===== config.mk =====
export PLATFORM = asap7
export DESIGN_NAME = axi_read_arbiter
export DESIGN_NICKNAME = d
export VERILOG_FILES = /design/src/rtl/axi_arb_pkg.sv /design/src/rtl/rr_arbiter2.sv /design/src/rtl/axi_read_arbiter.sv
export SDC_FILE = /design/constraint.sdc
export NUM_CORES = 1
export LEC_CHECK = 0
export BUFFER_PORTS_ARGS = -buffer_cell BUFx2_ASAP7_75t_R
export CORE_MARGIN = 1.5
export CORE_UTILIZATION = 46
export CORNER = BC
export CTS_CLUSTER_SIZE = 24
export DETAILED_ROUTE_END_ITERATION = 8
export HOLD_SLACK_MARGIN = 2.0
export PLACE_DENSITY = 0.94
export SETUP_SLACK_MARGIN = 20.0
export SYNTH_ARGS = -nofsm -noshare
export SYNTH_HDL_FRONTEND = slang
export SYNTH_SLANG_ARGS = --single-unit

===== constraint.sdc =====
# times in ps, capacitances in fF
create_clock -name clk -period 260 [get_ports clk]
set_input_delay 65 -clock clk [delete_from_list [all_inputs] [get_ports clk]]
set_output_delay 65 -clock clk [all_outputs]
set_load 1 [all_outputs]

===== src/rtl/axi_arb_pkg.sv =====
// axi_arb_pkg: shared FSM/owner encodings and AXI constants for axi_read_arbiter.
package axi_arb_pkg;
    typedef enum logic [1:0] {IDLE, ADDR, DATA} arb_state_e;
    typedef enum logic {OWN_IC = 1'b0, OWN_DC = 1'b1} owner_e;
    localparam logic [1:0] AXI_BURST_INCR = 2'b01;
    localparam logic [1:0] AXI_RESP_OKAY  = 2'b00;
endpackage


===== src/rtl/rr_arbiter2.sv =====
// rr_arbiter2: two-way IC/DC grant, round-robin on ties unless fixed_prio forces DC.
module rr_arbiter2
    import axi_arb_pkg::*;
(
    input  logic clk,
    input  logic reset,
    input  logic en,
    input  logic fixed_prio,
    input  logic req_ic,
    input  logic req_dc,
    output logic gnt_ic,
    output logic gnt_dc
);
    owner_e last_q, last_d;
    always_comb begin
        gnt_dc = en & req_dc & (~req_ic | fixed_prio | (last_q == OWN_IC));
        gnt_ic = en & req_ic & ~gnt_dc;
        last_d = gnt_dc ? OWN_DC : gnt_ic ? OWN_IC : last_q;
    end
    always_ff @(posedge clk or negedge reset) begin
        if (!reset) last_q <= OWN_DC;
        else        last_q <= last_d;
    end
endmodule


===== src/rtl/axi_read_arbiter.sv =====
// axi_read_arbiter: shares one AXI read channel between I-cache and D-cache line refills.
// Define AXI_ARB_DCACHE_PRIO_EN to make the D-cache win every tie instead of round-robin.
module axi_read_arbiter
    import axi_arb_pkg::*;
#(
    parameter int ID_WIDTH   = 13,
    parameter int ADDR_WIDTH = 64,
    parameter int DATA_WIDTH = 64,
    parameter int BURST_LEN  = 8
) (
    input  logic                  clk,
    input  logic                  reset,
    input  logic                  ic_req_valid,
    input  logic [ADDR_WIDTH-1:0] ic_req_addr,
    output logic                  ic_req_ready,
    output logic [DATA_WIDTH-1:0] ic_rdata,
    output logic                  ic_rvalid,
    output logic                  ic_rlast,
    input  logic                  dc_req_valid,
    input  logic [ADDR_WIDTH-1:0] dc_req_addr,
    output logic                  dc_req_ready,
    output logic [DATA_WIDTH-1:0] dc_rdata,
    output logic                  dc_rvalid,
    output logic                  dc_rlast,
    output logic [ID_WIDTH-1:0]   m_axi_arid,
    output logic [ADDR_WIDTH-1:0] m_axi_araddr,
    output logic [7:0]            m_axi_arlen,
    output logic [2:0]            m_axi_arsize,
    output logic [1:0]            m_axi_arburst,
    output logic                  m_axi_arlock,
    output logic [3:0]            m_axi_arcache,
    output logic [2:0]            m_axi_arprot,
    output logic                  m_axi_arvalid,
    input  logic                  m_axi_arready,
    input  logic [ID_WIDTH-1:0]   m_axi_rid,
    input  logic [DATA_WIDTH-1:0] m_axi_rdata,
    input  logic [1:0]            m_axi_rresp,
    input  logic                  m_axi_rlast,
    input  logic                  m_axi_rvalid,
    output logic                  m_axi_rready,
    output logic                  err
);
    localparam int CW = $clog2(BURST_LEN) + 1;
    localparam int LINE_OFF = $clog2(BURST_LEN * DATA_WIDTH / 8);
    localparam logic [ADDR_WIDTH-1:0] LINE_MASK = {ADDR_WIDTH{1'b1}} << LINE_OFF;
    localparam logic [CW-1:0] LAST_IDX = CW'(BURST_LEN - 1);
    localparam logic [CW-1:0] SAT = CW'(BURST_LEN);
`ifdef AXI_ARB_DCACHE_PRIO_EN
    localparam logic FIXED_PRIO = 1'b1;
`else
    localparam logic FIXED_PRIO = 1'b0;
`endif

    arb_state_e            state_q, state_d;
    owner_e                owner_q, owner_d;
    logic [ADDR_WIDTH-1:0] addr_q, addr_d;
    logic [CW-1:0]         cnt_q, cnt_d;
    logic [DATA_WIDTH-1:0] rdata_q, rdata_d;
    logic                  err_q, err_d;
    logic                  ic_rv_q, ic_rv_d, dc_rv_q, dc_rv_d, rlast_q, rlast_d;
    logic                  gnt_ic, gnt_dc, beat, bad_beat;

    // Ready is held low while reset is asserted even if a request is pending.
    rr_arbiter2 u_arb (
        .clk        (clk),
        .reset      (reset),
        .en         (state_q == IDLE && reset),
        .fixed_prio (FIXED_PRIO),
        .req_ic     (ic_req_valid),
        .req_dc     (dc_req_valid),
        .gnt_ic     (gnt_ic),
        .gnt_dc     (gnt_dc)
    );

    always_ff @(posedge clk or negedge reset) begin
        if (!reset) state_q <= IDLE;
        else        state_q <= state_d;
    end

    always_comb begin
        state_d = (state_q == IDLE && (gnt_ic || gnt_dc)) ? ADDR :
                  (state_q == ADDR && m_axi_arready)      ? DATA :
                  (state_q == DATA && beat && m_axi_rlast) ? IDLE : state_q;
    end

    always_comb begin
        m_axi_arvalid = state_q == ADDR;
        m_axi_rready  = state_q == DATA;
        m_axi_araddr  = addr_q & LINE_MASK;
        m_axi_arid    = ID_WIDTH'(owner_q);
        m_axi_arlen   = 8'(BURST_LEN - 1);
        m_axi_arsize  = 3'($clog2(DATA_WIDTH / 8));
        m_axi_arburst = AXI_BURST_INCR;
        m_axi_arlock  = 1'b0;
        m_axi_arcache = 4'b0011;
        m_axi_arprot  = 3'b000;
        ic_req_ready  = gnt_ic;
        dc_req_ready  = gnt_dc;
        ic_rdata      = rdata_q;
        dc_rdata      = rdata_q;
        ic_rvalid     = ic_rv_q;
        dc_rvalid     = dc_rv_q;
        ic_rlast      = ic_rv_q & rlast_q;
        dc_rlast      = dc_rv_q & rlast_q;
        err           = err_q;
    end

    always_comb begin
        beat     = m_axi_rvalid && state_q == DATA;
        bad_beat = (m_axi_rresp != AXI_RESP_OKAY) || (m_axi_rid != ID_WIDTH'(owner_q)) ||
                   (m_axi_rlast ? cnt_q != LAST_IDX : cnt_q >= LAST_IDX);
        owner_d  = gnt_dc ? OWN_DC : gnt_ic ? OWN_IC : owner_q;
        addr_d   = gnt_dc ? dc_req_addr : gnt_ic ? ic_req_addr : addr_q;
        cnt_d    = (state_q == ADDR && m_axi_arready) ? '0 :
                   (beat && cnt_q != SAT) ? cnt_q + CW'(1) : cnt_q;
        err_d    = err_q | (beat & bad_beat);
        rdata_d  = beat ? m_axi_rdata : rdata_q;
        ic_rv_d  = beat && owner_q == OWN_IC;
        dc_rv_d  = beat && owner_q == OWN_DC;
        rlast_d  = beat && m_axi_rlast;
    end

    always_ff @(posedge clk or negedge reset) begin
        if (!reset) begin
            owner_q <= OWN_IC;
            addr_q  <= '0;
            cnt_q   <= '0;
            rdata_q <= '0;
            err_q   <= 1'b0;
            ic_rv_q <= 1'b0;
            dc_rv_q <= 1'b0;
            rlast_q <= 1'b0;
        end else begin
            owner_q <= owner_d;
            addr_q  <= addr_d;
            cnt_q   <= cnt_d;
            rdata_q <= rdata_d;
            err_q   <= err_d;
            ic_rv_q <= ic_rv_d;
            dc_rv_q <= dc_rv_d;
            rlast_q <= rlast_d;
        end
    end
endmodule


==> results.py, run 1 <==
metrics = {
    "final_layout": {
        "diodes": 0,
        "drive_above_1_share_pct": 45.16,
        "final_cell_mix": "BUFx2 (395), TIEHIx1 (142), DFFASRHQNx1 (134)",
        "area_delta_synth_final_pct": 38.11,
        "fill_cells": 925,
        "fin_nets": 1370,
        "final_common_cell": "BUFx2",
        "stdcell_area_um2": 131.2,
    },
    "placement": {
        "dpl_cell_area_um2": 125.5,
        "hpwl_mm": 2.282,
        "place_congestion": 0.6190,
        "portBuffers": 397,
    },
    "timing": {
        "grt_setup_unrepaired": "true",
        "slew_headroom_pct": -24.81,
        "timing.final.hold_violations": 0,
        "period_share_pct": 94.42,
        "fin_setup_tns_ps": 0,
        "finalCriticalPeriod_ps": 245.5,
        "setup_viol": 0,
        "worst_pin_slew_ps": 399.4,
        "drv_slew": 66,
        "fin_skew_ps": 3.345,
        "fmax_ghz": 4.073,
    },
    "drt": {
        "wirelength_mm": 2.781,
        "firstDrtPassIters": 4,
        "viasPerCell": 6.208,
        "wl_per_cell_um": 2.188,
        "drtIter0Drc": 195,
        "drc": 0,
        "ant_nets": 0,
        "num_vias": 7891,
    },
    "clocking": {
        "ctsLongestPathBuffers": 2,
        "cts_tree": "built",
        "numClockSinks": 134,
        "clk_latency_ps": 61,
        "clock-root-buffer": "BUFx4",
        "clkTransAtPathRegs_ps": 13,
        "htreeDepth": 4,
        "cts_buffers": 17,
    },
    "floorplanning": {
        "start_util_pct": 47.30,
        "ioPinCount": 449,
        "core.rowCount": 52,
        "dieArea_um2": 301.8,
        "die_y_um": 17.37,
        "fp.coreArea_um2": 200.9,
        "die_w_um": 17.37,
    },
    "global_routing": {
        "grt_pass1_wl_mm": 4.108,
        "track_usage_pct": 10.75,
        "m2_usage_pct": 19.91,
        "globalRoutem4Util_pct": 8.595,
        "grt_overflow": 0,
        "grt_pass1_vias": 7511,
        "m3_usage_pct": 19.68,
        "grt_start_max_net_pins": 135,
        "grt_busiest_layer": "M2",
    },
    "setup_path": {
        "critPathLaunchType": "register",
        "crit_type": "reg2out",
        "cp-end-kind": "output pin",
        "timing.rr.end": "addr_q[32]",
        "crit_path_start": "state_q[0]",
        "ff2ff_path_depth": 6,
        "worstPathRequired_ps": 195,
        "crit_end": "ic_req_ready",
        "r2r-start": "state_q[0]",
        "cp_max_fo": 4,
        "crit_arrival_ps": 181,
        "regToRegSetupSlack_ps": 46,
    },
    "synthesis": {
        "synth_compound_area_share_pct": 20.71,
        "ys_seq_elements": 134,
        "syn_avg_cell_area_um2": 0.1379,
        "synth_comb_area_leader": "compound AO/OA/AOI/OAI gates",
        "synth_xor_xnor_area_share_pct": 0.5063,
        "yosysTopAreaCell": "DFFASRHQNx1",
        "synth_area_um2": 95.03,
        "synth.distinct_cells": 23,
        "yosys.area_share.simple_pct": 8.300,
        "synth_top_area_share_pct": 53.45,
        "synth_fa_ha_area_share_pct": 0,
        "synth_area_leaders": "DFFASRHQNx1 (53%), AO21x1 (11%), BUFx2 (10%), AO22x1 (8.0%), AND2x2 (6.4%)",
        "yosysWarnings": 1,
        "ys_seq_area_share_pct": 53.45,
        "synth_cells": 689,
    },
    "pwr": {
        "pwr-share-clk_pct": 19.3,
        "ir_worst_vdd_mv": 8.525,
        "p_comb_share_pct": 47.0,
        "p_int_mw": 2.889,
        "sequentialPowerShare_pct": 33.6,
        "leakagePower_nw": 58.67,
        "p_per_area_mw_per_mm2": 32690,
        "swShare_pct": 32.68,
        "p_switching_mw": 1.402,
    },
    "run_status": {
        "status": "finished, violations left",
        "violations": "slew limit",
    },
    "run": {
        "drv_cap": 0,
    },
    "hold_path": {
        "min-delay-path-class": "in2reg",
    },
}
-- flip-flops by register name (all words and copies together) (netlist names) --
name and count:
dc_rvalid 1, owner_q 1, rlast_q 1, err 1, addr_q 58, ic_rvalid 1, u_arb.last_q 1, dc_rdata 64
cnt_q 4, state_q 2
-- worst min-delay path by stage --
stage | depth (start not counted) | slack, ps | to | start
global placement | 1 | 47 | state_q[1] | state_q[1]
global route | 2 | 11 | addr_q[50] | ic_req_addr[50]
CTS | 2 | 13 | addr_q[8] | ic_req_addr[8]
detailed placement | 1 | 47 | state_q[1] | state_q[1]
finish | 2 | 15 | addr_q[21] | ic_req_addr[21]
floorplan | 0 | 39 | u_arb.last_q | reset
-- through the flow --
stage	setup WS [ps]	instances	util (%)	hold WS [ps]	total power, mW
floorplan	27.58	860	-	39.21	2.798
global route	7.311	1271	65.33	11.39	4.429
finish	14.50	1271	65.33	14.59	4.291
detailed placement	29.42	1235	62.46	47.37	3.449
global placement	30.23	1235	62.46	46.78	3.409
CTS	11.70	1269	65.24	12.74	4.292
-- cells by family (layout without fill, tap and decap cells) --
| kind of cell | Yosys count | in the layout |
|---|---|---|
| flops | 134 | 134 |
| other cells | 2 | 173 |
| compound gates | 193 | 193 |
| buf+inv | 269 | 576 |
| simple gates | 88 | 88 |
| xor+xnor | 3 | 3 |
-- final cells by class --
| type | count | area (µm²) | area share [%] |
|---|---|---|---|
| repair buffers | 414 | 30.81 | 23.47 |
| well taps | 104 | 3.033 | 2.311 |
| multi-input cells | 284 | 28.05 | 21.37 |
| inverters | 132 | 5.774 | 4.399 |
| clock buffers | 22 | 4.476 | 3.410 |
| flip-flops and latches | 134 | 50.80 | 38.70 |
| clock inverters | 8 | 0.7436 | 0.5665 |
| tie cells | 173 | 7.567 | 5.765 |
-- synth_stat cells --
cell	count
OA211x2	3
OR5x1	2
DFFASRHQNx1	134
NOR2x2	1
OAI21x1	4
OR4x1	4
INVx1	132
OA21x2	4
BUFx2	134
BUFx6f	2
NAND2x1	2
NOR2x1	3
AO22x1	58
OR2x2	2
TIELOx1	1
AND3x2	1
AND3x1	2
AND2x2	69
BUFx12f	1
XNOR2x2	3
OR3x1	2
TIEHIx1	1
AO21x1	124
-- critical path, stage by stage (launching register included) --
cell and delay [ps]:
DFFASRHQNx1 43, AND3x2 24, OA211x2 27, NOR2x2 10, BUFx3 15
-- what timing repair did --
| action | CTS | global route |
|---|---|---|
| hold endpoints to repair | 0 | 0 |
| hold buffers | 0 | 0 |
| setup buffers | 4 | 2 |
| resized for setup | 1 | 0 |
| endpoints found under the setup margin | 2 | 2 |
| pin swaps | 3 | 1 |
-- power groups by stage --
stage | registers, mW | clock network [mW] | logic, mW
6_report | 1.44 | 0.830 | 2.02
5_1_grt | 1.45 | 0.862 | 2.11
4_1_cts | 1.44 | 0.837 | 2.01
3_5_place_dp | 1.46 | 0 | 1.99
3_3_place_gp | 1.45 | 0 | 1.95
2_1_floorplan | 1.45 | 0 | 1.35
-- per-layer routing --
layer | vias up | wire length [µm] | part of all wire [%]
M1 | 2839 | - | -
M2 | 3964 | 797 | 29
M3 | 883 | 1194 | 43
M4 | 205 | 571 | 21
M5 | 0 | 217 | 7.8
M6 | 0 | 0 | 0
M7 | - | 0 | 0
(Power assumes the default switching activity.)
==> run 2: changes to the inputs <==
--- a/config.mk
+++ b/config.mk
@@ -5,9 +5,10 @@
 export SDC_FILE = /design/constraint.sdc
 export NUM_CORES = 1
 export LEC_CHECK = 0
+export ABC_AREA = 1
 export BUFFER_PORTS_ARGS = -buffer_cell BUFx2_ASAP7_75t_R
 export CORE_MARGIN = 1.5
-export CORE_UTILIZATION = 46
+export CORE_UTILIZATION = 48
 export CORNER = BC
 export CTS_CLUSTER_SIZE = 24
 export DETAILED_ROUTE_END_ITERATION = 8
==> results.py, run 2 <==
metrics = {
    "drt": {
        "ant_nets": 0,
        "drtIter0Drc": 249,
        "drc": 0,
        "firstDrtPassIters": 4,
        "num_vias": 9488,
        "wl_per_cell_um": 2.198,
        "wirelength_mm": 3.262,
        "viasPerCell": 6.394,
    },
    "setup_path": {
        "crit_family": "simple AND/OR/NAND/NOR gates",
        "crit_buf_inv": 2,
        "cpPeakStageDelay_ps": 52,
        "crit_type": "reg2out",
        "crit_arrival_ps": 198,
        "cp_max_fo": 3,
        "critical_path.slowest_cell": "DFFASRHQNx1",
        "regToRegSetupSlack_ps": 27,
        "cp-end-kind": "output pin",
        "worstPathRequired_ps": 195,
        "critPathLaunchType": "register",
        "cp_cell_sequence": "NAND3x1 -> NOR2x2 -> AND2x4 -> INVx3 -> AND3x4 -> BUFx6f",
    },
    "final_layout": {
        "final_common_cell": "BUFx2",
        "stdcell_area_um2": 150.7,
        "fill_cells": 1111,
        "fin_nets": 1573,
        "fin_util_pct": 65.23,
        "area_delta_synth_final_pct": 33.46,
        "largest_reg_flops": 64,
        "drive_above_1_share_pct": 38.70,
        "final_cell_mix": "BUFx2 (392), TIEHIx1 (142), INVx1 (135)",
        "diodes": 0,
    },
    "timing": {
        "worst_pin_slew_ps": 143.8,
        "timing.final.hold_violations": 0,
        "fin_skew_ps": 4.252,
        "fin_setup_tns_ps": -3.116,
        "grt_setup_unrepaired": "true",
        "fmax_ghz": 3.801,
        "slew_headroom_pct": 55.07,
        "period_share_pct": 101.2,
        "drv_slew": 0,
        "setup_viol": 1,
        "finalCriticalPeriod_ps": 263.1,
        "setup_slack_ps": -3.116,
    },
    "floorplanning": {
        "die_w_um": 18.34,
        "core.rowCount": 56,
        "start_util_pct": 48.88,
        "fp.coreArea_um2": 231.1,
        "dieArea_um2": 336.3,
        "die_y_um": 18.34,
        "ioPinCount": 449,
    },
    "clocking": {
        "numClockSinks": 134,
        "clock-root-buffer": "BUFx4",
        "htreeDepth": 4,
        "cts_tree": "built",
        "ctsLongestPathBuffers": 2,
        "clkTransAtPathRegs_ps": 14,
        "cts_hold_repair.buffers": 0,
        "cts_buffers": 17,
        "clk_latency_ps": 62,
    },
    "hold_path": {
        "min-delay-path-class": "in2reg",
    },
    "synthesis": {
        "synth-main-ff-cell": "DFFASRHQNx1",
        "synth_most_common_cell": "BUFx2",
        "synth_cells": 902,
        "synth_area_um2": 112.9,
        "yosysTopAreaCell": "DFFASRHQNx1",
        "synth_area_leaders": "DFFASRHQNx1 (45%), AND3x1 (9.6%), BUFx2 (9.1%), OAI21x1 (6.2%), NOR2x1 (6.0%)",
        "ys_seq_area_share_pct": 44.98,
        "yosysWarnings": 1,
        "syn_avg_cell_area_um2": 0.1252,
        "async_flop_share_pct": 100.0,
        "ys_seq_elements": 134,
        "synthTopCellsByCount": "BUFx2 (141), INVx1 (136), DFFASRHQNx1 (134)",
        "synth_top_area_share_pct": 44.98,
        "synth.distinct_cells": 28,
    },
    "pwr": {
        "p_int_mw": 2.932,
        "p_comb_share_pct": 52.4,
        "leakagePower_nw": 74.99,
        "p_per_area_mw_per_mm2": 31300,
        "pwr-share-clk_pct": 17.5,
        "swShare_pct": 37.84,
        "sequentialPowerShare_pct": 30.1,
        "ir_worst_vdd_mv": 11.52,
        "p_switching_mw": 1.785,
    },
    "placement": {
        "place_congestion": 0.5802,
        "dp_slack_ps": 29.75,
        "hpwl_mm": 2.558,
        "portBuffers": 397,
        "dpl_cell_area_um2": 142.2,
    },
    "global_routing": {
        "grt_pass1_vias": 8964,
        "track_usage_pct": 11.34,
        "grt_overflow": 0,
        "grt_pass1_wl_mm": 4.899,
        "grt_start_max_net_pins": 85,
    },
    "run_status": {
        "violations": "setup timing",
        "status": "finished, violations left",
    },
    "run": {
        "drv_cap": 0,
    },
}
-- run 2: cell families (layout without fill, tap and decap cells) --
logic type             count (synthesis)  after routing  share of synthesized area [%]
AND/OR/NAND/NOR                      335            335                          26.47
buffers and inverters                295            594                          16.09
AO/OA/AOI/OAI                        134            134                          12.11
flip-flops                           134            134                          44.98
other                                  2            173                        0.07746
XOR/XNOR                               2              2                         0.2840
-- run 2: through the flow --
step	hold slack [ps]	power [mW]	instances
after floorplan	35.92	3.170	1073
after global placement	37.37	3.775	1438
after detailed placement	38.22	3.816	1438
after CTS	15.00	4.684	1478
after global routing	12.73	4.884	1484
final	16.75	4.717	1484
-- run 2: worst paths after layout --
| kind | from | end | cells past startpoint |
|---|---|---|---|
| hold reg to reg | err | err | 1 |
| setup / recovery | state_q[0] | ic_req_ready | 6 |
| hold / removal | ic_req_addr[11] | addr_q[11] | 3 |
| setup reg to reg | state_q[0] | addr_q[42] | 7 |
| min in group asynchronous | reset | state_q[0] | 2 |
| max in group asynchronous | reset | u_arb.last_q | 2 |
-- run 2: power by group through the flow --
| stage | clock (mW) | sequential (mW) | combinational, mW |
|---|---|---|---|
| after detailed placement | 0 | 1.45 | 2.37 |
| after global placement | 0 | 1.43 | 2.34 |
| after floorplan | 0 | 1.43 | 1.74 |
| after global routing | 0.860 | 1.44 | 2.59 |
| after CTS | 0.830 | 1.42 | 2.43 |
| final | 0.825 | 1.42 | 2.47 |
-- run 2: repair_timing --
action	in CTS	in global routing
pin swaps	0	1
cloned	1	1
setup buffers	7	5
resized for setup	15	9
endpoints found under the setup margin	3	9
-- run 2: worst register-to-register path: cells and delay by family (launching register included) --
family,cells,stage delay [ps]
buffers and inverters,2,44
AO/OA/AOI/OAI,2,28
flip-flops,1,52
AND/OR/NAND/NOR,3,102
-- run 2: per-layer routing --
metal / share of wire, % / vias up / wire length [µm] / GRT usage [%]
M4: 14 / 323 / 459 / 4.855
M7: 0 / - / 0 / 0
M6: 0 / 0 / 0 / 0
M3: 44 / 953 / 1449 / 20.73
M2: 29 / 4787 / 938 / 22.59
M1: - / 3425 / - / -
M5: 13 / 0 / 415 / 8.374
-- run 2: cell type report --
class / count / area [µm²] / area share [%]
clock inverter: 14 / 2.770 / 1.838
tap: 112 / 3.266 / 2.167
tie: 173 / 7.567 / 5.020
inverter: 138 / 6.109 / 4.053
multi-input combinational: 471 / 44.12 / 29.27
sequential: 134 / 50.80 / 33.70
timing repair buffer: 424 / 32.50 / 21.56
clock buffer: 18 / 3.601 / 2.389
==> run 3: changes to the inputs <==
--- a/config.mk
+++ b/config.mk
@@ -8,13 +8,14 @@
 export ABC_AREA = 1
 export BUFFER_PORTS_ARGS = -buffer_cell BUFx2_ASAP7_75t_R
 export CORE_MARGIN = 1.5
-export CORE_UTILIZATION = 48
+export CORE_UTILIZATION = 40
 export CORNER = BC
 export CTS_CLUSTER_SIZE = 24
 export DETAILED_ROUTE_END_ITERATION = 8
 export HOLD_SLACK_MARGIN = 2.0
-export PLACE_DENSITY = 0.94
+export PLACE_DENSITY = 0.82
 export SETUP_SLACK_MARGIN = 20.0
+export SLEW_MARGIN = 20
 export SYNTH_ARGS = -nofsm -noshare
 export SYNTH_HDL_FRONTEND = slang
 export SYNTH_SLANG_ARGS = --single-unit
==> results.py, run 3 (same netlist as run 2, synthesis figures left out) <==
metrics = {
    "floorplanning": {
        "fp.coreArea_um2": 275.7,
        "die_w_um": 19.80,
        "core.rowCount": 61,
        "die_y_um": 19.80,
        "dieArea_um2": 392.2,
        "ioPinCount": 449,
        "start_util_pct": 40.96,
    },
    "clocking": {
        "htreeDepth": 4,
        "clkTransAtPathRegs_ps": 12,
        "ctsLongestPathBuffers": 2,
        "clock-root-buffer": "BUFx4",
        "clk_latency_ps": 62,
        "cts_buffers": 17,
        "numClockSinks": 134,
        "cts_tree": "built",
    },
    "placement": {
        "dpl_cell_area_um2": 143.3,
        "place_congestion": 0.5588,
        "portBuffers": 397,
        "hpwl_mm": 2.510,
    },
    "timing": {
        "grt_setup_unrepaired": "true",
        "period_share_pct": 101.6,
        "slew_headroom_pct": 34.14,
        "fmax_ghz": 3.784,
        "finalCriticalPeriod_ps": 264.3,
        "worst_pin_slew_ps": 210.7,
        "setup_viol": 1,
        "timing.final.hold_violations": 0,
        "fin_skew_ps": 4.278,
        "setup_slack_ps": -4.271,
        "drv_slew": 0,
    },
    "pwr": {
        "leakagePower_nw": 76.35,
        "p_comb_share_pct": 52.7,
        "swShare_pct": 37.49,
        "sequentialPowerShare_pct": 30.3,
        "power_mw": 4.685,
        "pwr-share-clk_pct": 16.9,
        "p_per_area_mw_per_mm2": 31030,
        "p_switching_mw": 1.756,
        "p_int_mw": 2.928,
        "ir_worst_vdd_mv": 9.832,
    },
    "global_routing": {
        "m3_usage_pct": 17.44,
        "globalRoutem4Util_pct": 5.070,
        "track_usage_pct": 9.647,
        "grt_start_max_net_pins": 70,
        "grt_pass1_vias": 8749,
        "m2_usage_pct": 18.98,
        "grt_pass1_wl_mm": 4.752,
        "grt_busiest_layer": "M2",
        "grt_overflow": 0,
    },
    "drt": {
        "ant_nets": 0,
        "wl_per_cell_um": 2.155,
        "m3_length_mm": 1.398,
        "wirelength_mm": 3.239,
        "firstDrtPassIters": 4,
        "wl_m4_um": 474,
        "drtIter0Drc": 172,
        "viasPerCell": 6.167,
        "num_vias": 9269,
        "drc": 0,
        "wl_m2_um": 951,
    },
    "run_status": {
        "status": "finished, violations left",
        "violations": "setup timing",
    },
    "final_layout": {
        "fin_nets": 1582,
        "stdcell_area_um2": 151.0,
        "largest_reg_flops": 64,
        "final_cell_mix": "BUFx2 (394), TIEHIx1 (142), INVx1 (136)",
        "final_common_cell": "BUFx2",
        "drive_above_1_share_pct": 38.96,
        "diodes": 0,
        "area_delta_synth_final_pct": 33.69,
    },
    "setup_path": {
        "crit_path_start": "state_q[0]",
        "cp_max_fo": 4,
        "r2r-start": "state_q[0]",
        "timing.rr.end": "addr_q[28]",
        "crit_type": "reg2out",
        "crit_arrival_ps": 199,
        "ff2ff_path_depth": 7,
        "critPathLaunchType": "register",
        "cp-end-kind": "output pin",
        "worstPathRequired_ps": 195,
        "regToRegSetupSlack_ps": 23,
    },
    "hold_path": {
        "min-delay-path-class": "in2async",
    },
    "run": {
        "drv_cap": 0,
    },
}
==> run 3: power groups by stage <==
| stage | sequential (mW) | clock [mW] | combinational [mW] |
|---|---|---|---|
| finish | 1.42 | 0.794 | 2.47 |
| global route | 1.44 | 0.828 | 2.60 |
| global placement | 1.44 | 0 | 2.37 |
| CTS | 1.42 | 0.805 | 2.45 |
| detailed placement | 1.44 | 0 | 2.39 |
| floorplan | 1.43 | 0 | 1.74 |
==> run 3: final cells by class <==
cell class                 instances  area [µm²]
fill                            1463       124.7
sequential                       134       50.80
multi-input combinational        471       44.06
timing repair buffer             433       33.37
tie                              173       7.567
inverter                         138       6.080
tap                              122       3.558
clock buffer                      18       3.543
clock inverter                    14       2.012
==> run 3: repair_timing <==
action                                 4_1_cts  5_1_grt
pin swaps                                    2        4
setup buffers                                5        6
gates cloned                                 1        2
setup endpoints to repair                    3       40
resized for setup                           11        6
endpoints found under the hold margin        1        0
hold buffers                                 1        0
==> run 3: metal layers <==
| metal | share of wire, % | up-vias |
|---|---|---|
| M7 | 0 | - |
| M6 | 0 | 0 |
| M5 | 13 | 0 |
| M4 | 15 | 292 |
| M3 | 43 | 828 |
| M2 | 29 | 4706 |
| M1 | - | 3443 |
==> run 3: stage by stage <==
stage | hold WS [ps] | setup WS (ps) | cells | util (%) | setup TNS, ps
after global routing | 4.496 | -14.70 | 1503 | 54.76 | -22.23
after global placement | 37.38 | 27.80 | 1456 | 51.96 | 0
after detailed placement | 37.87 | 26.50 | 1456 | 51.96 | 0
after floorplan | 35.92 | 23.92 | 1073 | - | 0
final | 8.168 | -4.271 | 1503 | 54.76 | -4.271
after CTS | 2.943 | -16.54 | 1495 | 54.34 | -26.40
==> run 3: how the worst max path moves through the flow <==
stage | end | cells after the start
final | ic_req_ready | 6
after global routing | ic_req_ready | 6
after CTS | ic_req_ready | 6
after detailed placement | ic_req_ready | 7
after global placement | ic_req_ready | 7
after floorplan | ic_req_ready | 7
==> run 3: worst max-delay path, cell delays in order (launching register included) <==
cell         delay (ps)
DFFASRHQNx1          54
NAND3x1              21
NOR2x2               10
AND2x4               16
INVx3                 5
AND3x4               18
BUFx6f               12
